This run uses the ASAP7 PDK with modified .lib files. The gates' delay, capacitance and power values were changed, so the results differ from those of the original ASAP7. The other PDK files (.lef, .gds, wire RC) are unchanged.

[src/rtl/program_sequencer.sv]
// Program counter sequencer with a small return-address stack for call/ret.
// pm_addr is the zero-latency fetch address; pc/stack state update on each rising clk.
module program_sequencer #(
    parameter int STACK_DEPTH = 4
) (
    input  logic       clk,
    input  logic       sync_reset_n,
    input  logic       jmp,
    input  logic       jmp_nz,
    input  logic       r_eq_0,
    input  logic       call,
    input  logic       ret,
    input  logic       hold,
    input  logic [7:0] jmp_addr,
    output logic [7:0] pm_addr,
    output logic [7:0] pc,
    output logic [7:0] from_PS,
    output logic [2:0] stack_ptr,
    output logic       stack_full,
    output logic       stack_empty,
    output logic       stack_err
);

    localparam int IDX_W = (STACK_DEPTH > 1) ? $clog2(STACK_DEPTH) : 1;

    logic [7:0]       pc_q, pc_d;
    logic [2:0]       stack_ptr_q, stack_ptr_d;
    logic             stack_err_q, stack_err_d;
    logic [7:0]       stack_q [STACK_DEPTH];
    logic [7:0]       stack_d [STACK_DEPTH];
    logic [7:0]       pc_inc;
    logic [IDX_W-1:0] top_idx;
    logic [IDX_W-1:0] push_idx;
    logic             is_full;
    logic             is_empty;

    assign pc_inc   = pc_q + 8'd1;
    assign is_full  = (stack_ptr_q == 3'(STACK_DEPTH));
    assign is_empty = (stack_ptr_q == 3'd0);
    // Indices are only used when the pointer is in range (not empty / not full).
    assign top_idx  = IDX_W'(stack_ptr_q - 3'd1);
    assign push_idx = IDX_W'(stack_ptr_q);

    always_comb begin
        pm_addr     = pc_inc;
        stack_ptr_d = stack_ptr_q;
        stack_err_d = stack_err_q;
        stack_d     = stack_q;
        if (!sync_reset_n) begin
            pm_addr = 8'h00;
        end else if (hold) begin
            pm_addr = pc_q;
        end else if (ret) begin
            if (is_empty) begin
                stack_err_d = 1'b1;
            end else begin
                pm_addr     = stack_q[top_idx];
                stack_ptr_d = stack_ptr_q - 3'd1;
            end
        end else if (call) begin
            pm_addr = jmp_addr;
            if (is_full) begin
                stack_err_d = 1'b1;
            end else begin
                stack_d[push_idx] = pc_inc;
                stack_ptr_d       = stack_ptr_q + 3'd1;
            end
        end else if (jmp || (jmp_nz && !r_eq_0)) begin
            pm_addr = jmp_addr;
        end
        pc_d = pm_addr;
    end

    always_ff @(posedge clk) begin
        if (!sync_reset_n) begin
            pc_q        <= 8'h00;
            stack_ptr_q <= 3'd0;
            stack_err_q <= 1'b0;
        end else begin
            pc_q        <= pc_d;
            stack_ptr_q <= stack_ptr_d;
            stack_err_q <= stack_err_d;
        end
    end

    // Entries carry no reset; stack_ptr alone decides which ones are meaningful.
    always_ff @(posedge clk) begin
        stack_q <= stack_d;
    end

    assign pc          = pc_q;
    assign from_PS     = pc_q;
    assign stack_ptr   = stack_ptr_q;
    assign stack_full  = is_full;
    assign stack_empty = is_empty;
    assign stack_err   = stack_err_q;

endmodule

[config.mk]
export PLATFORM = asap7
export DESIGN_NAME = program_sequencer
export DESIGN_NICKNAME = d
export VERILOG_FILES = /design/src/rtl/program_sequencer.sv
export SDC_FILE = /design/constraint.sdc
export NUM_CORES = 1
export LEC_CHECK = 0
export ABC_CLOCK_PERIOD_IN_PS = 420
export BC_NLDM_LIB_FILES = /design/modified/asap7sc7p5t_AO_RVT_FF_nldm_211120.lib /design/modified/asap7sc7p5t_INVBUF_RVT_FF_nldm_220122.lib /design/modified/asap7sc7p5t_OA_RVT_FF_nldm_211120.lib /design/modified/asap7sc7p5t_SIMPLE_RVT_FF_nldm_211120.lib /design/modified/asap7sc7p5t_SEQ_RVT_FF_nldm_220123.lib
export BUFFER_PORTS_ARGS = -buffer_cell BUFx4_ASAP7_75t_R
export CAP_MARGIN = 5
export CORE_ASPECT_RATIO = 1.1
export CORE_MARGIN = 1.5
export CORE_UTILIZATION = 40
export CORNER = BC
export DETAILED_ROUTE_END_ITERATION = 7
export SLEW_MARGIN = 0
export SYNTH_ARGS = -nofsm -noshare
export SYNTH_HDL_FRONTEND = slang
export SYNTH_SLANG_ARGS = --single-unit
[constraint.sdc]
# times in ps, capacitances in fF
create_clock -name clk -period 420 [get_ports clk]
set_input_delay 42 -clock clk [delete_from_list [all_inputs] [get_ports clk]]
set_output_delay 42 -clock clk [all_outputs]
set_load 2 [all_outputs]
[asap7_excerpts/config.mk]
# Excerpt of asap7/config.mk
# A value set with ?= is a default, which the design's own settings replace.
export DONT_USE_CELLS          = *x1p*_ASAP7* *xp*_ASAP7*
export DONT_USE_CELLS          += SDF* ICG*
export PLACE_DENSITY ?= 0.60
export MIN_ROUTING_LAYER       ?= M2
export MIN_CLK_ROUTING_LAYER   ?= M4
export MAX_ROUTING_LAYER       ?= M7
[asap7_excerpts/tech.lef]
# Excerpt of asap7/lef/asap7_tech_1x_201209.lef
LAYER M1
  TYPE ROUTING ;
  DIRECTION VERTICAL ;
  PITCH 0.036 ;
  WIDTH 0.018 ;
END M1
LAYER M2
  TYPE ROUTING ;
  DIRECTION HORIZONTAL ;
  WIDTH 0.018 ;
  PITCH 0.045 0.036 ;
END M2
LAYER M3
  TYPE ROUTING ;
  DIRECTION VERTICAL ;
  PITCH 0.036 ;
  WIDTH 0.018 ;
END M3
LAYER M4
  TYPE ROUTING ;
  DIRECTION HORIZONTAL ;
  PITCH 0.048 ;
  WIDTH 0.024 ;
END M4
LAYER M5
  TYPE ROUTING ;
  DIRECTION VERTICAL ;
  PITCH 0.048 ;
  WIDTH 0.024 ;
END M5
LAYER M6
  TYPE ROUTING ;
  DIRECTION HORIZONTAL ;
  PITCH 0.064 ;
  WIDTH 0.032 ;
END M6
LAYER M7
  TYPE ROUTING ;
  DIRECTION VERTICAL ;
  PITCH 0.064 ;
  WIDTH 0.032 ;
  TYPE ROUTING ;
  DIRECTION VERTICAL ;
END M7
# Excerpt of asap7/lef/asap7sc7p5t_28_R_1x_220121a.lef
SITE asap7sc7p5t
  CLASS CORE ;
  SIZE 0.054 BY 0.270 ;
END asap7sc7p5t
[asap7_excerpts/setRC.tcl]
# Excerpt of asap7/setRC.tcl
# kohm/um and fF/um, for estimates until the routed wires are extracted.
set_layer_rc -layer M2 -resistance 4.62311E-02 -capacitance 1.84542E-01
set_layer_rc -layer M3 -resistance 3.63251E-02 -capacitance 1.53955E-01
set_layer_rc -layer M4 -resistance 2.03083E-02 -capacitance 1.89434E-01
set_layer_rc -layer M5 -resistance 1.93005E-02 -capacitance 1.71593E-01
set_layer_rc -layer M6 -resistance 1.18619E-02 -capacitance 1.76146E-01
set_layer_rc -layer M7 -resistance 1.25311E-02 -capacitance 1.47030E-01
set_wire_rc -signal -resistance 3.23151E-02 -capacitance 1.73323E-01
set_wire_rc -clock -resistance 5.13971E-02 -capacitance 1.44549E-01
[asap7_excerpts/modified/cells.lib]
/* modified .lib (not the original values) */
/* Excerpt of the modified library that the flow read. It holds, for a selection of cell families,
   the type with the most instances after synthesis of the first run. It also covers part of the
   worst setup path after synthesis of the first run. Some of that path's arcs have their delay
   table, with only the index points near the path's slews and loads. Where several tables fit an
   arc's edges, the slowest sets its delay; tables that set no delay on this path are left out.
   Further tables are examples, with their first few index points only. Units and nominal
   conditions, the same in each file, are given once. Everything else is left out. */
/* /design/modified/asap7sc7p5t_AO_RVT_FF_nldm_211120.lib (modified) */
library (asap7sc7p5t_AO_RVT_FF_nldm_211120) {
  delay_model : table_lookup;
  capacitive_load_unit (1,ff);
  leakage_power_unit : "1pW";
  time_unit : "1ps";
  voltage_unit : "1V";
  input_threshold_pct_fall : 50;
  input_threshold_pct_rise : 50;
  nom_voltage : 0.77;
  output_threshold_pct_fall : 50;
  output_threshold_pct_rise : 50;
  slew_lower_threshold_pct_fall : 10;
  slew_lower_threshold_pct_rise : 10;
  slew_upper_threshold_pct_fall : 90;
  slew_upper_threshold_pct_rise : 90;
  lu_table_template (delay_template_7x7_x1) {
    variable_1 : input_net_transition;
    variable_2 : total_output_net_capacitance;
  }
  cell (AO32x1_ASAP7_75t_R) {
    area : 0.11664;
    leakage_power () {
      value : 103.743;
    }
    pin (Y) {
      direction : output;
      function : "(A1 * A2 * A3) + (B1 * B2)";
      timing () {
        related_pin : "A3";
        timing_sense : positive_unate;
        timing_type : combinational;
        when : "(A1 * A2 * B1 * !B2)";
        cell_fall (delay_template_7x7_x1) {
          index_1 ("5, 10");
          index_2 ("0.72, 1.44, 2.88, 5.76");
          values ( \
            "17.6646, 19.6656, 22.99, 28.8505", \
            "18.6185, 20.6239, 23.9647, 29.8278" \
          );
        }
      }
    }
    pin (A1) {
      direction : input;
      capacitance : 0.767188;
    }
    pin (A2) {
      direction : input;
      capacitance : 0.648237;
    }
    pin (A3) {
      direction : input;
      capacitance : 0.714078;
    }
    pin (B1) {
      direction : input;
      capacitance : 0.670554;
    }
    pin (B2) {
      direction : input;
      capacitance : 0.611463;
    }
  }
  cell (AOI211x1_ASAP7_75t_R) {
    area : 0.17496;
    pin (Y) {
      direction : output;
      function : "(!A1 * !B * !C) + (!A2 * !B * !C)";
      timing () {
        related_pin : "B";
        timing_sense : negative_unate;
        timing_type : combinational;
        when : "(!A1 * A2 * !C)";
        cell_fall (delay_template_7x7_x1) {
          index_1 ("10, 20, 40");
          index_2 ("0.72, 1.44");
          values ( \
            "6.55611, 7.98734", \
            "8.41865, 10.2345", \
            "10.8891, 13.3222" \
          );
        }
      }
    }
    pin (A1) {
      direction : input;
      capacitance : 1.26376;
    }
    pin (A2) {
      direction : input;
      capacitance : 1.37586;
    }
    pin (B) {
      direction : input;
      capacitance : 1.3456;
    }
    pin (C) {
      direction : input;
      capacitance : 1.46236;
    }
  }
}
/* /design/modified/asap7sc7p5t_INVBUF_RVT_FF_nldm_220122.lib (modified) */
library (asap7sc7p5t_INVBUF_RVT_FF_nldm_211120) {
  lu_table_template (delay_template_7x7_x1) {
    variable_1 : input_net_transition;
    variable_2 : total_output_net_capacitance;
  }
  cell (BUFx2_ASAP7_75t_R) {
    area : 0.0729;
    leakage_power () {
      value : 146.124;
    }
    pin (Y) {
      direction : output;
      function : "A";
    }
    pin (A) {
      direction : input;
      capacitance : 0.605894;
    }
  }
  cell (BUFx6f_ASAP7_75t_R) {
    area : 0.1458;
    pin (Y) {
      direction : output;
      function : "A";
      timing () {
        related_pin : "A";
        timing_sense : positive_unate;
        timing_type : combinational;
        cell_rise (delay_template_7x7_x1) {
          index_1 ("10, 20, 40");
          index_2 ("2.88, 5.76");
          values ( \
            "13.0103, 14.7342", \
            "15.5962, 17.3401", \
            "19.1389, 20.9316" \
          );
        }
      }
    }
    pin (A) {
      direction : input;
      capacitance : 1.39982;
    }
  }
  cell (INVx1_ASAP7_75t_R) {
    area : 0.04374;
    leakage_power () {
      value : 38.161;
    }
    pin (Y) {
      direction : output;
      function : "!A";
      timing () {
        related_pin : "A";
        timing_sense : negative_unate;
        timing_type : combinational;
        cell_rise (delay_template_7x7_x1) {
          index_1 ("5, 10");
          index_2 ("0.72, 1.44");
          values ( \
            "4.58177, 6.32393", \
            "5.88563, 7.80744" \
          );
        }
      }
    }
    pin (A) {
      direction : input;
      capacitance : 0.731576;
    }
  }
}
/* /design/modified/asap7sc7p5t_OA_RVT_FF_nldm_211120.lib (modified) */
library (asap7sc7p5t_OA_RVT_FF_nldm_211120) {
  lu_table_template (delay_template_7x7_x1) {
    variable_1 : input_net_transition;
    variable_2 : total_output_net_capacitance;
  }
  power_lut_template (power_template_7x7_x1) {
    variable_1 : input_transition_time;
    variable_2 : total_output_net_capacitance;
  }
  cell (OA21x2_ASAP7_75t_R) {
    area : 0.10206;
    leakage_power () {
      value : 297.166;
    }
    pin (Y) {
      direction : output;
      function : "(A1 * B) + (A2 * B)";
      timing () {
        related_pin : "A1";
        timing_sense : positive_unate;
        timing_type : combinational;
        cell_fall (delay_template_7x7_x1) {
          index_1 ("5, 10, 20");
          index_2 ("1.44, 2.88, 5.76");
          values ( \
            "16.649, 19.0849, 23.1207", \
            "17.6945, 20.1254, 24.1635", \
            "19.8496, 22.2729, 26.2815" \
          );
        }
      }
      internal_power () {
        related_pin : "B";
        when : "(!A1 * A2)";
        rise_power (power_template_7x7_x1) {
          index_1 ("5, 10");
          index_2 ("1.44, 2.88");
          values ( \
            "0.126027, 0.131859", \
            "0.122602, 0.128048" \
          );
        }
      }
    }
    pin (A1) {
      direction : input;
      capacitance : 0.742028;
    }
    pin (A2) {
      direction : input;
      capacitance : 0.778188;
    }
    pin (B) {
      direction : input;
      capacitance : 0.763585;
    }
  }
}
/* /design/modified/asap7sc7p5t_SIMPLE_RVT_FF_nldm_211120.lib (modified) */
library (asap7sc7p5t_SIMPLE_RVT_FF_nldm_250407) {
  lu_table_template (delay_template_7x7) {
    variable_1 : input_net_transition;
    variable_2 : total_output_net_capacitance;
  }
  power_lut_template (power_template_7x7) {
    variable_1 : input_transition_time;
    variable_2 : total_output_net_capacitance;
  }
  cell (AND2x2_ASAP7_75t_R) {
    area : 0.08748;
    cell_leakage_power : 229.388;
    leakage_power () {
      value : 229.388;
    }
    pin (Y) {
      direction : output;
      function : "(A * B)";
    }
    pin (A) {
      direction : input;
      capacitance : 0.74084;
    }
    pin (B) {
      direction : input;
      capacitance : 0.755884;
    }
  }
  cell (AND3x1_ASAP7_75t_R) {
    area : 0.08748;
    pin (Y) {
      direction : output;
      function : "(A * B * C)";
      timing () {
        related_pin : "A";
        timing_sense : positive_unate;
        timing_type : combinational;
        cell_rise (delay_template_7x7) {
          index_1 ("20, 40, 80");
          index_2 ("0.72, 1.44");
          values ( \
            "24.4113, 27.6156", \
            "28.6096, 31.8459", \
            "34.556, 37.8257" \
          );
        }
      }
    }
    pin (A) {
      direction : input;
      capacitance : 0.855852;
    }
    pin (B) {
      direction : input;
      capacitance : 0.802306;
    }
    pin (C) {
      direction : input;
      capacitance : 0.845496;
    }
  }
  cell (NAND2x1_ASAP7_75t_R) {
    area : 0.08748;
    cell_leakage_power : 131.441;
    leakage_power () {
      value : 131.441;
    }
    pin (Y) {
      direction : output;
      function : "(!A) + (!B)";
      timing () {
        related_pin : "A";
        timing_sense : negative_unate;
        timing_type : combinational;
        cell_rise (delay_template_7x7) {
          index_1 ("5, 10, 20");
          index_2 ("0.72, 1.44, 2.88");
          values ( \
            "9.30593, 11.7086, 16.3792", \
            "11.2728, 13.6898, 18.3922", \
            "14.7532, 17.6291, 22.5168" \
          );
        }
      }
      internal_power () {
        related_pin : "B";
        rise_power (power_template_7x7) {
          index_1 ("5, 10");
          index_2 ("0.72, 1.44");
          values ( \
            "0.258992, 0.283162", \
            "0.236216, 0.257186" \
          );
        }
      }
    }
    pin (A) {
      direction : input;
      capacitance : 1.38109;
    }
    pin (B) {
      direction : input;
      capacitance : 1.3831;
    }
  }
  cell (NOR2x1_ASAP7_75t_R) {
    area : 0.08748;
    cell_leakage_power : 55.9649;
    leakage_power () {
      value : 55.9649;
    }
    pin (Y) {
      direction : output;
      function : "(!A * !B)";
      timing () {
        related_pin : "A";
        timing_sense : negative_unate;
        timing_type : combinational;
        cell_rise (delay_template_7x7) {
          index_1 ("5, 10");
          index_2 ("0.72, 1.44, 2.88");
          values ( \
            "6.6585, 8.51233, 12.1382", \
            "7.85451, 9.76751, 13.4115" \
          );
        }
      }
    }
    pin (A) {
      direction : input;
      capacitance : 1.64505;
    }
    pin (B) {
      direction : input;
      capacitance : 1.66733;
    }
  }
  cell (OR3x1_ASAP7_75t_R) {
    area : 0.08748;
    cell_leakage_power : 89.5522;
    leakage_power () {
      value : 89.5522;
    }
    pin (Y) {
      direction : output;
      function : "(A) + (B) + (C)";
      timing () {
        related_pin : "A";
        timing_sense : positive_unate;
        timing_type : combinational;
        cell_rise (delay_template_7x7) {
          index_1 ("5, 10, 20");
          index_2 ("0.72, 1.44, 2.88");
          values ( \
            "7.68886, 9.2909, 12.2937", \
            "8.77199, 10.3761, 13.3846", \
            "10.2515, 11.8786, 14.9284" \
          );
        }
      }
    }
    pin (A) {
      direction : input;
      capacitance : 0.725601;
    }
    pin (B) {
      direction : input;
      capacitance : 0.680638;
    }
    pin (C) {
      direction : input;
      capacitance : 0.717357;
    }
  }
  cell (XNOR2x2_ASAP7_75t_R) {
    area : 0.16038;
    cell_leakage_power : 364.301;
    leakage_power () {
      value : 364.301;
    }
    pin (Y) {
      direction : output;
      function : "(A * B) + (!A * !B)";
      timing () {
        related_pin : "A";
        timing_sense : non_unate;
        timing_type : combinational;
        cell_rise (delay_template_7x7) {
          index_1 ("5, 10, 20");
          index_2 ("1.44, 2.88");
          values ( \
            "25.5044, 28.2933", \
            "26.9256, 29.7211", \
            "29.4129, 32.2048" \
          );
        }
      }
    }
    pin (A) {
      direction : input;
      capacitance : 1.08224;
    }
    pin (B) {
      direction : input;
      capacitance : 1.01434;
    }
  }
}
/* /design/modified/asap7sc7p5t_SEQ_RVT_FF_nldm_220123.lib (modified) */
library (asap7sc7p5t_SEQ_RVT_FF_nldm_220123) {
  lu_table_template (delay_template_7x7) {
    variable_1 : input_net_transition;
    variable_2 : total_output_net_capacitance;
  }
  power_lut_template (passive_power_template_7x1) {
    variable_1 : input_transition_time;
  }
  cell (DFFHQNx1_ASAP7_75t_R) {
    area : 0.2916;
    leakage_power () {
      value : 281.805;
    }
    pin (QN) {
      direction : output;
      function : "IQN";
      timing () {
        related_pin : "CLK";
        timing_sense : non_unate;
        timing_type : rising_edge;
        cell_rise (delay_template_7x7) {
          index_1 ("5, 10");
          index_2 ("0.72, 1.44");
          values ( \
            "43.5438, 47.8412", \
            "45.5729, 49.8189" \
          );
        }
      }
    }
    pin (CLK) {
      direction : input;
      capacitance : 0.642072;
      internal_power () {
        when : "(!D * !QN)";
        fall_power (passive_power_template_7x1) {
          index_1 ("5, 10");
          values ( \
            "0.744537, 0.738527" \
          );
        }
      }
    }
    pin (D) {
      direction : input;
      capacitance : 0.76426;
    }
    ff (IQN,IQNN) {
      clocked_on : "CLK";
      next_state : "!D";
    }
  }
}
The following results are with the modified .lib, not the original.
# Yosys cells after proc, flatten, opt, wreduce, memory -nomap -nowiden
# Cells that the tools add are included.
[word_totals]
reg_bits = 44
[op_classes]
add_sub_neg = 3
magnitude_cmp = 3
n_eq_ne = 4
muxes = 20
bitwise = 5
reduce_logical = 10
[ops]
columns = ["op", "count"]
rows = [
  ["$mux W8", 9],
  ["$bwmux W32", 1],
  ["$bmux W8 S2", 1],
  ["$demux W8 S2", 1],
  ["$mux W3", 4],
  ["$add A8 B1 Y8 const B", 1],
  ["$reduce_and A4 Y1", 2],
  ["$ge A3 B3 Y1 const B", 2],
  ["$not A2 Y3", 2],
  ["$reduce_and A5 Y1", 1],
  ["$mux W1", 4],
  ["$ne A2 B2 Y1 const B", 2],
  ["$reduce_bool A2 Y1", 2],
  ["$add A3 B1 Y3 const B", 1],
  ["$eq A3 B3 Y1 const B", 1],
  ["$logic_not A3 Y1", 1],
  ["$lt A3 B1 Y1 const B", 1],
  ["$not A1 Y1", 3],
  ["$sub A3 B1 Y3 const B", 1],
  ["$logic_and A1 B1 Y1", 2],
  ["$ne A2 B1 Y1 const B", 1],
  ["$logic_not A1 Y1", 1],
  ["$logic_or A1 B1 Y1", 1],
]

# Longest topological paths before layout
# Gate-level depths: netlist of the first run.
[logic_depth]
word_depth = 9
ltp_mapped = 8

# Worst setup path before layout of the first run
# Ideal clock, no wire load.
[synth_path]
path_kind = "flip-flop to output port"
from = "register stack_ptr_q[1] (netlist: stack_ptr[1])"
to = "output port pm_addr[0]"
arrival_time_ps = 185.3
required_ps = 378.0
slack_ps = 192.7
path_stages_with_launch = 8
n_path_buf = 3
cell_sequence = "DFFHQNx1 BUFx6f BUFx3 BUFx3 AND3x1 AOI211x1 OA21x2 AO32x1"
[synth_between]
elab_chain_cells = 9
word_cells_on_any_way = 10
cone_classes = "add/sub: 1; mux: 7; bitwise: 1; reduce/logical: 1"
[synth_lines]
columns = ["item", "line", "rtl"]
rows = [
  ["start: declaration", "27", "logic [2:0] stack_ptr_q, stack_ptr_d;"],
  ["start signal: assignment", "81", "stack_ptr_q <= stack_ptr_d;"],
  ["$sub A3 B1 Y3", "--", ""],
  ["$not A2 Y3 (not written as such)", "57", "pm_addr = stack_q[top_idx];"],
  ["$bmux W8 S2", "57", ""],
  ["$mux W8 (not written as such) (2 in series)", "57", ""],
  ["$mux W8 *", "54", "if (is_empty) begin"],
  ["$mux W8 *", "53", "end else if (ret) begin"],
  ["$mux W8 *", "51", "end else if (hold) begin"],
  ["$mux W8 *", "49", "if (!sync_reset_n) begin"],
  ["end: declaration", "15", "output logic [7:0] pm_addr,"],
]
# Every way passes the cells marked *; elsewhere a longest branch is shown, timed or not. The select of a mux whose other input is x is not followed.

# Worst setup path after layout of the first run
[layout_path]
from = "register stack_ptr_q[0] (netlist: stack_ptr[0])"
to = "output port pm_addr[6]"
# The elaborated chain is that of the path after synthesis.

# The excerpt's cells in the synthesized netlist of the first run
[synth_cells_by_type]
columns = ["lib_cell", "count", "area_um2"]
rows = [
  ["OA21x2", 46, 4.695],
  ["DFFHQNx1", 44, 12.830],
  ["NAND2x1", 44, 3.849],
  ["INVx1", 26, 1.137],
  ["OR3x1", 17, 1.487],
  ["BUFx2", 16, 1.166],
  ["AO32x1", 10, 1.166],
  ["AND2x2", 7, 0.612],
  ["XNOR2x2", 6, 0.962],
  ["BUFx6f", 5, 0.729],
  ["AND3x1", 4, 0.350],
  ["NOR2x1", 2, 0.175],
  ["AOI211x1", 1, 0.175],
  ["other types (14)", 60, 6.430],
  ["total", 288, 35.765],
]

# Worst setup path after synthesis of the first run, arc by arc
# Ideal clock, no wire load.
[synth_launch]
path_kind = "flip-flop to output port"
launch_clock_arrival_ps = 0.0
[synth_path_arcs]
columns = ["lib_cell", "pins", "edge_in_out", "input_slew_ps", "fanout", "load_fF", "cell_delay_ps"]
rows = [
  ["DFFHQNx1", "CLK to QN", "rise to rise", 0.0, 1, 1.40, 45.6],
  ["BUFx6f", "A to Y", "rise to rise", 22.1, 6, 5.60, 17.6],
  ["BUFx3", "A to Y", "rise to rise", 9.6, 10, 10.30, 22.1],
  ["BUFx3", "A to Y", "rise to rise", 24.0, 10, 8.54, 24.1],
  ["AND3x1", "A to Y", "rise to rise", 20.8, 1, 1.32, 27.3],
  ["AOI211x1", "B to Y", "rise to fall", 16.0, 1, 0.74, 7.7],
  ["OA21x2", "A1 to Y", "fall to fall", 17.6, 2, 1.42, 19.3],
  ["AO32x1", "A3 to Y", "fall to fall", 8.0, 1, 2.00, 21.5],
]
[synth_path_end]
arrival_time_ps = 185.3
required_ps = 378.0
slack_ps = 192.7

The following results are with the modified .lib, not the original.
==> impl_metrics.toml, run 1 <==
[run_status]
outcome = "completed"

[clocking]
cts_tree = "done"
htreeDepth = 2
numCtsBuffers = 5
cts_setup_buffers = 0
clkSinkCount = 44
root_buffer = "BUFx2"
cts_hold_buf = 0
ctsLongestPathBuffers = 2
path_clk_slew_ps = 36
clock_latency_ps = 45
ctsResizeCount = 0

[yosys]
synth_seq_cells = 44
synth-async-reset-ratio = 0
synth.distinct_cells = 27
synth_ff_type = "DFFHQNx1"
synth.yosys.seq_area_share = 0.359
synth_top_area_frac = 0.359
avgSynthCellArea_um2 = 0.124
syn_inst = 288
synth.most_common_cell = "OA21x2"
synthTopCellsByCount = "OA21x2 (46), DFFHQNx1 (44), NAND2x1 (44)"
synth_fp_nets = 304
netlist_area_um2 = 35.8
synth_top_cell_by_area = "DFFHQNx1"
yosysWarnings = 1
yosys-top-cells-area = "DFFHQNx1 (36%), OA21x2 (13%), NAND2x1 (11%)"

[pwr]
finalPower_mw = 0.493
ir_drop_mv = 2.38
pwr_density_cell_mw_per_mm2 = 12100
power_leakage_nw = 50.3

[route]
drcViolationCount = 0
wl_um = 745
drt_pass1_iterations = 2
ant_nets = 0
vias = 2526
wl_per_cell_um = 1.94
drt-vias-per-instance = 6.56
drt_iter0_markers = 64

[sta]
hold_viol = 0
rsz0062_at_grt = "no"
drv_slew = 0
worst_clock_skew_ps = 4.55
relSlewSlack = 0.686
fin_crit_sh = 0.789
min_period_ps = 331
hold_slack_ps = 17.8
setup_viol = 0
tightest_slew_ps = 100
finalSetupTns_ps = 0
fmax_ghz = 3.02

[global_route]
grt_first_pass_wirelength_mm = 1.20
grtUsageTotal = 0.0592
grt_pass1_vias = 2325
globalRouteOverflowTotal = 0
grt_max_degree = 34

[floorplanning]
die_h_um = 12.9
core-area_um2 = 87.1
dieArea_um2 = 155
rows = 36
die_w_um = 12.0
ioPinCount = 46
start_util = 0.410

[finish]
layout-drive-gt1-share = 0.450
diodes = 0
syn2layout_area_growth_pct = 13.6
nNetsFinal = 329
fin_area_um2 = 40.6

[critical_path]
end_kind = "output port"
arrival_ps = 289
cp-start-kind = "flip-flop"
path_class = "reg -> out"
cp_data_required_time_ps = 378
critPathMaxFanout = 10

[worst_hold_path]
holdCritPathClass = "in -> reg"

[job]
maxCapViolCount = 0

[placement]
hpwl_um = 549
gp_congestion = 0.538
placed_area_um2 = 40.1
io_buffers = 45
==> logic make-up (layout without fill, tap and decap cells) <==
logic type / count (synthesis) / count (layout) / share of synthesized area
buf+inv: 57 / 82 / 0.108
simple gates: 86 / 86 / 0.215
xor+xnor: 9 / 9 / 0.0412
flops: 44 / 44 / 0.359
compound gates: 92 / 92 / 0.277
==> routing by layer <==
metal | global-route usage | wire, um | vias up
M6 | 0 | 0 | 0
M7 | 0 | 0 | -
M4 | 0.0161 | 47 | 34
M2 | 0.133 | 311 | 1359
M3 | 0.117 | 356 | 121
M5 | 0.0226 | 29 | 0
M1 | - | - | 1012
==> registers in the layout, indices dropped and copies added (netlist names) <==
register and count:
stack_ptr 3, stack_err 1, stack_q 32, from_PS 8
==> worst max-delay path: stages, from the launching register on <==
cell	delay [ps]
DFFHQNx1	93
AND3x1	45
OR2x2	26
OR3x1	16
OA211x2	27
AO32x1	18
BUFx4	19
==> cell type report <==
type / instances / area [um^2]
clock buffers: 5 / 0.365
clock inverters: 2 / 0.175
fillers: 483 / 46.5
inverters: 28 / 1.25
multi-input cells: 187 / 19.1
flip-flops and latches: 44 / 12.8
well taps: 72 / 2.10
repair buffers: 47 / 4.83
==> stage by stage <==
step                       util  instances  worst slack [ps]
after detailed placement  0.460        378               143
after CTS                 0.466        385              88.3
final                     0.466        385              88.5
after global placement    0.460        378               147
after floorplan               -        288               193
after global routing      0.466        385              80.9
==> where the power goes <==
part	switching, mW	leakage (nW)	internal (mW)
clock	0.0641	0.518	0.0131
sequential	0.0352	11.8	0.224
combinational	0.0846	37.9	0.0720
==> path summary, 6_finish.rpt <==
path / from / slack [ps] / to / cells after the start
min reg2reg: stack_err$_SDFFE_PN0P_ / 47 / stack_err$_SDFFE_PN0P_ / 1
max: stack_ptr[0]$_SDFFE_PN0P_ / 89 / pm_addr[6] / 6
max reg2reg: stack_ptr[0]$_SDFFE_PN0P_ / 160 / stack_ptr[1]$_SDFFE_PN0P_ / 5
min: hold / 18 / stack_err$_SDFFE_PN0P_ / 3
==> cell usage in the layout (no fill, tap or decap) <==
master / Yosys / layout
AO32x1: 10 / 10
XNOR2x2: 6 / 6
INVx5: 0 / 1
INVx1: 26 / 26
AND2x4: 1 / 1
BUFx4: 0 / 45
OA21x2: 46 / 46
BUFx3: 8 / 1
BUFx6f: 5 / 1
NOR2x2: 1 / 1
INVx2: 2 / 2
NOR2x1: 2 / 2
AOI21x1: 1 / 1
AND3x1: 4 / 4
OR5x1: 1 / 1
NAND2x1: 44 / 44
OR3x1: 17 / 17
OA211x2: 16 / 16
AND2x2: 7 / 7
INVx3: 0 / 1
OR4x1: 2 / 2
AO221x1: 2 / 2
AOI211x1: 1 / 1
DFFHQNx1: 44 / 44
XNOR2x1: 2 / 2
AO21x1: 9 / 9
OAI21x1: 7 / 7
XOR2x2: 1 / 1
OR2x2: 7 / 7
BUFx2: 16 / 5
Power figures use the tool's default switching activity.
==> run 2, diff against run 1 <==
- ABC_CLOCK_PERIOD_IN_PS: 420 -> 338
- clock period: 420 -> 338 ps (I/O delays scaled with it)
The following results are with the modified .lib, not the original.
==> run 2 against run 1 <==
Register-to-register slack lost 83 ps. Utilization grew 0.40 points. Hold slack worse by 9.5 ps. Critical endpoint unchanged. Power increased by 29%. Clock power up 54%. Setup slack worse by 72 ps. First-iteration DRC count up 20%. Sequential power increased by 24%. Global-route usage down 0.078 points. Sequential share of layout area is 0.27 points lower. Highest routed layer unchanged. Largest cell class unchanged. Critical path type unchanged.
==> impl_metrics.toml, run 2 (synthesized netlist as in run 1, its figures left out) <==
[run_status]
outcome = "completed"

[critical_path]
startpoint = "stack_ptr[0]$_SDFFE_PN0P_"
critPathMaxFanout = 10
critPathTopFamily = "flip-flops"
r2r_slack_ps = 77
end_kind = "output port"
r2r_start = "stack_ptr[0]$_SDFFE_PN0P_"
crit_buf_inv = 1
crit_chain = "AND3x1 > OR2x2 > OR3x1 > OA211x2 > AO32x1 > BUFx4"
cp.depth = 6
reg2reg_depth = 5
crit_path_top_delay_cell = "DFFHQNx1"
rr_endpoint = "stack_ptr[1]$_SDFFE_PN0P_"
arrival_ps = 288
cp-start-kind = "flip-flop"
max_stage_delay_ps = 91
crit_end = "pm_addr[6]"
cp_data_required_time_ps = 304
path_class = "reg -> out"

[finish]
nNetsFinal = 329
layout_commonest_cell = "OA21x2"
largest_reg_flops = 32
utilization = 0.470
layout_common_cells = "OA21x2 (46), BUFx4 (45), NAND2x1 (44), DFFHQNx1 (44), INVx1 (26)"
regMostFlops = "stack_q"
syn2layout_area_growth_pct = 14.6
layout-drive-gt1-share = 0.452
diodes = 0

[pwr]
ir_drop_mv = 3.55
power_leakage_nw = 50.8
pwr_density_cell_mw_per_mm2 = 15500

[job]
maxCapViolCount = 0

[floorplanning]
die_h_um = 12.9
die_w_um = 12.0
ioPinCount = 46
rows = 36
core-area_um2 = 87.1
dieArea_um2 = 155
start_util = 0.410

[sta]
finalSetupTns_ps = 0
fin_crit_sh = 0.951
relSlewSlack = 0.686
min_period_ps = 321
rsz0062_at_grt = "no"
setup_viol = 0
hold_viol = 0
tightest_slew_ps = 100
fmax_ghz = 3.11
worst_clock_skew_ps = 4.55
drv_slew = 0

[global_route]
grt_max_degree = 33
grt_first_pass_wirelength_mm = 1.17
grt_pass1_vias = 2309
globalRouteOverflowTotal = 0
grtUsageTotal = 0.0584

[clocking]
numCtsBuffers = 5
cts_tree = "done"
htreeDepth = 2
ctsLongestPathBuffers = 2
cts_hold_buf = 0
clock_latency_ps = 46
path_clk_slew_ps = 38
root_buffer = "BUFx2"
ctsResizeCount = 0
cts_setup_buffers = 0
clkSinkCount = 44

[route]
drcViolationCount = 0
vias = 2533
drt_iter0_markers = 77
wl_um = 737
ant_nets = 0
wl_m4_um = 41
drt_pass1_iterations = 4
drt-m2-wl_um = 317
drt-vias-per-instance = 6.56
route.m3.wl_um = 349
top_layer = "M5"
wl_per_cell_um = 1.91

[placement]
io_buffers = 45
gp_congestion = 0.529
hpwl_um = 547

[worst_hold_path]
holdCritPathClass = "in -> reg"
## run 2: cell count changes in the layout (fill, tap and decap cells not counted)
cell / change
INVx3: -1
INVx5: -1
INVx6: +1
BUFx16f: +1
BUFx3: +1
## run 2: how the worst min path moves through the flow
stage / start / to / slack (ps) / cells past startpoint
after floorplan: sync_reset_n / stack_err$_SDFFE_PN0P_ / 32 / 2
after global placement: stack_err$_SDFFE_PN0P_ / stack_err$_SDFFE_PN0P_ / 45 / 1
after detailed placement: stack_err$_SDFFE_PN0P_ / stack_err$_SDFFE_PN0P_ / 46 / 1
after CTS: hold / from_PS[6]$_SDFF_PN0_ / 7 / 2
after global routing: hold / stack_err$_SDFFE_PN0P_ / 7 / 3
final: hold / stack_err$_SDFFE_PN0P_ / 8 / 3
## run 2: where the power goes
part	total [mW]	internal [mW]	switching, mW
Clock	0.119	0.0359	0.0829
Combinational	0.194	0.0892	0.104
Sequential	0.322	0.278	0.0438
## run 2: routing by layer
metal / up-vias / GRT usage
M2: 1368 / 0.134
M6: 0 / 0
M7: - / 0
M1: 1014 / -
M3: 115 / 0.116
M4: 36 / 0.0143
M5: 0 / 0.0204
## run 2: cell type report
| cell class | count | area, um^2 |
|---|---|---|
| fill | 466 | 46.1 |
| multi-input combinational | 187 | 19.1 |
| sequential | 44 | 12.8 |
| timing repair buffer | 47 | 4.77 |
| tap | 72 | 2.10 |
| inverter | 28 | 1.25 |
| clock buffer | 7 | 0.831 |
| clock inverter | 1 | 0.117 |
## run 2: per-stage QoR
stage | std cells | total power [mW] | area [um^2] | setup slack (ps) | hold slack (ps)
3_3_place_gp | 378 | 0.525 | 40.0 | 73.7 | 45.5
4_1_cts | 386 | 0.639 | 41.0 | 14.9 | 7.39
5_1_grt | 386 | 0.657 | 41.0 | 6.30 | 6.80
6_report | 386 | 0.635 | 41.0 | 16.7 | 8.30
3_5_place_dp | 378 | 0.524 | 40.0 | 71.9 | 46.4
2_1_floorplan | 288 | 0.497 | 35.8 | 119 | 32.0
## run 2: worst min-delay path, stage by stage
cell,delay [ps]
BUFx4,20
AO21x1,12
AOI21x1,6
==> run 3, diff against run 2 <==
- CORE_ASPECT_RATIO: 1.1 -> 1.2
The following results are with the modified .lib, not the original.
==> run 3 against run 2 <==
Register-to-register slack improved by 7 ps. Setup slack improved by 3.0 ps. Critical endpoint is now pm_addr[7]. Clock-buffer cell count rose by 1. Sequential share of layout area rose by 0.089 points. Routed wire length rose by 3.0%. Global-route usage rose by 0.13 points. Combinational power barely moved. Power fell by 3.0%.
==> impl_metrics.toml, run 3 (synthesized netlist as in run 1, its figures left out) <==
[sta]
relSlewSlack = 0.686
hold_viol = 0
fmax_ghz = 3.14
fin_crit_sh = 0.942
worst_clock_skew_ps = 4.59
finalSetupTns_ps = 0
drv_slew = 0
rsz0062_at_grt = "no"
setup_viol = 0
tightest_slew_ps = 101
hold_slack_ps = 8.62
min_period_ps = 318

[job]
maxCapViolCount = 0

[floorplanning]
die_h_um = 13.4
rows = 37
ioPinCount = 46
core-area_um2 = 85.8
die_w_um = 11.6
dieArea_um2 = 155
start_util = 0.417

[critical_path]
r2r_start = "stack_ptr[0]$_SDFFE_PN0P_"
max_stage_delay_ps = 82
reg2reg_depth = 5
rr_endpoint = "stack_q[24]$_DFFE_PP_"
crit_path_top_delay_cell = "DFFHQNx1"
critPathTopFamily = "simple AND/OR/NAND/NOR gates"
r2r_slack_ps = 83
critPathMaxFanout = 9
path_class = "reg -> out"
arrival_ps = 285
crit_chain = "OR5x1 > OR3x1 > XNOR2x2 > AND3x1 > OA21x2 > BUFx4"
cp_data_required_time_ps = 304
crit_buf_inv = 1
end_kind = "output port"
cp-start-kind = "flip-flop"

[route]
wl_um = 759
vias = 2517
drt_iter0_markers = 78
wl_per_cell_um = 1.96
drcViolationCount = 0
drt-vias-per-instance = 6.49
ant_nets = 0
drt_pass1_iterations = 4

[worst_hold_path]
holdPathEnd = "stack_err$_SDFFE_PN0P_"
hold_start = "hold"
whs_path_depth = 3
holdCritPathClass = "in -> reg"

[pwr]
ir_drop_mv = 3.00
internal_power_mw = 0.393
power_leakage_nw = 50.6
net-switching-power_mw = 0.223
p_seq_frac = 0.522
pwr_density_cell_mw_per_mm2 = 15100
power_frac_clock = 0.160
p_comb_frac = 0.318
swShare = 0.362

[placement]
io_buffers = 45
hpwl_um = 563
gp_congestion = 0.542

[clocking]
cts_tree = "done"
htreeDepth = 2
root_buffer = "BUFx2"
path_clk_slew_ps = 34
cts_hold_buf = 0
clock_latency_ps = 44
numCtsBuffers = 5
ctsLongestPathBuffers = 2
cts_setup_buffers = 0
clkSinkCount = 44
ctsResizeCount = 0

[finish]
layout_commonest_cell = "BUFx4"
regMostFlops = "stack_q"
layout_common_cells = "BUFx4 (47), OA21x2 (46), NAND2x1 (44), DFFHQNx1 (44), INVx1 (26)"
diodes = 0
largest_reg_flops = 32
nNetsFinal = 329
syn2layout_area_growth_pct = 14.3
layout-drive-gt1-share = 0.452

[global_route]
grt_pass1_vias = 2290
globalRouteOverflowTotal = 0
grt_first_pass_wirelength_mm = 1.19
grtUsageTotal = 0.0597
grt_max_degree = 34

[run_status]
outcome = "completed"
==> run 3: layout make-up <==
| cell class | count | area [um^2] |
|---|---|---|
| fill | 471 | 44.9 |
| multi-input combinational | 187 | 19.1 |
| sequential | 44 | 12.8 |
| timing repair buffer | 47 | 4.83 |
| tap | 74 | 2.16 |
| inverter | 28 | 1.25 |
| clock buffer | 8 | 0.714 |
==> run 3: tightest hold or removal path: stages <==
cell and delay [ps]:
BUFx4 20, AO21x1 12, AOI21x1 5
==> run 3: worst max-delay path by stage <==
stage | startpoint | endpoint | slack, ps | depth (start not counted)
after floorplan | stack_ptr[1]$_SDFFE_PN0P_ | pm_addr[0] | 119 | 7
after global placement | from_PS[0]$_SDFF_PN0_ | pm_addr[7] | 74 | 6
after detailed placement | from_PS[0]$_SDFF_PN0_ | pm_addr[7] | 74 | 6
after CTS | from_PS[0]$_SDFF_PN0_ | pm_addr[7] | 17 | 6
after global routing | from_PS[0]$_SDFF_PN0_ | pm_addr[7] | 10 | 6
final | from_PS[0]$_SDFF_PN0_ | pm_addr[7] | 20 | 6
==> run 3: routing by layer <==
metal	global-route usage	wire, um
M7	0	0
M6	0	0
M5	0.0254	34
M4	0.0154	46
M3	0.117	365
M2	0.134	314
==> run 3: metrics by stage <==
step	std cells	util	total power [mW]	area (um^2)	setup WS, ps
floorplan	288	-	0.497	35.8	119
global placement	380	0.468	0.526	40.2	74.2
detailed placement	380	0.468	0.525	40.2	74.0
CTS	388	0.476	0.620	40.9	17.2
global route	388	0.476	0.638	40.9	9.69
finish	388	0.476	0.616	40.9	19.7
==> run 3: power groups by stage <==
| stage | Clock [mW] | Sequential (mW) | Combinational [mW] |
|---|---|---|---|
| after floorplan | 0 | 0.324 | 0.173 |
| after global placement | 0 | 0.330 | 0.196 |
| after detailed placement | 0 | 0.330 | 0.195 |
| after CTS | 0.101 | 0.322 | 0.197 |
| after global routing | 0.107 | 0.325 | 0.207 |
| final | 0.0985 | 0.321 | 0.196 |
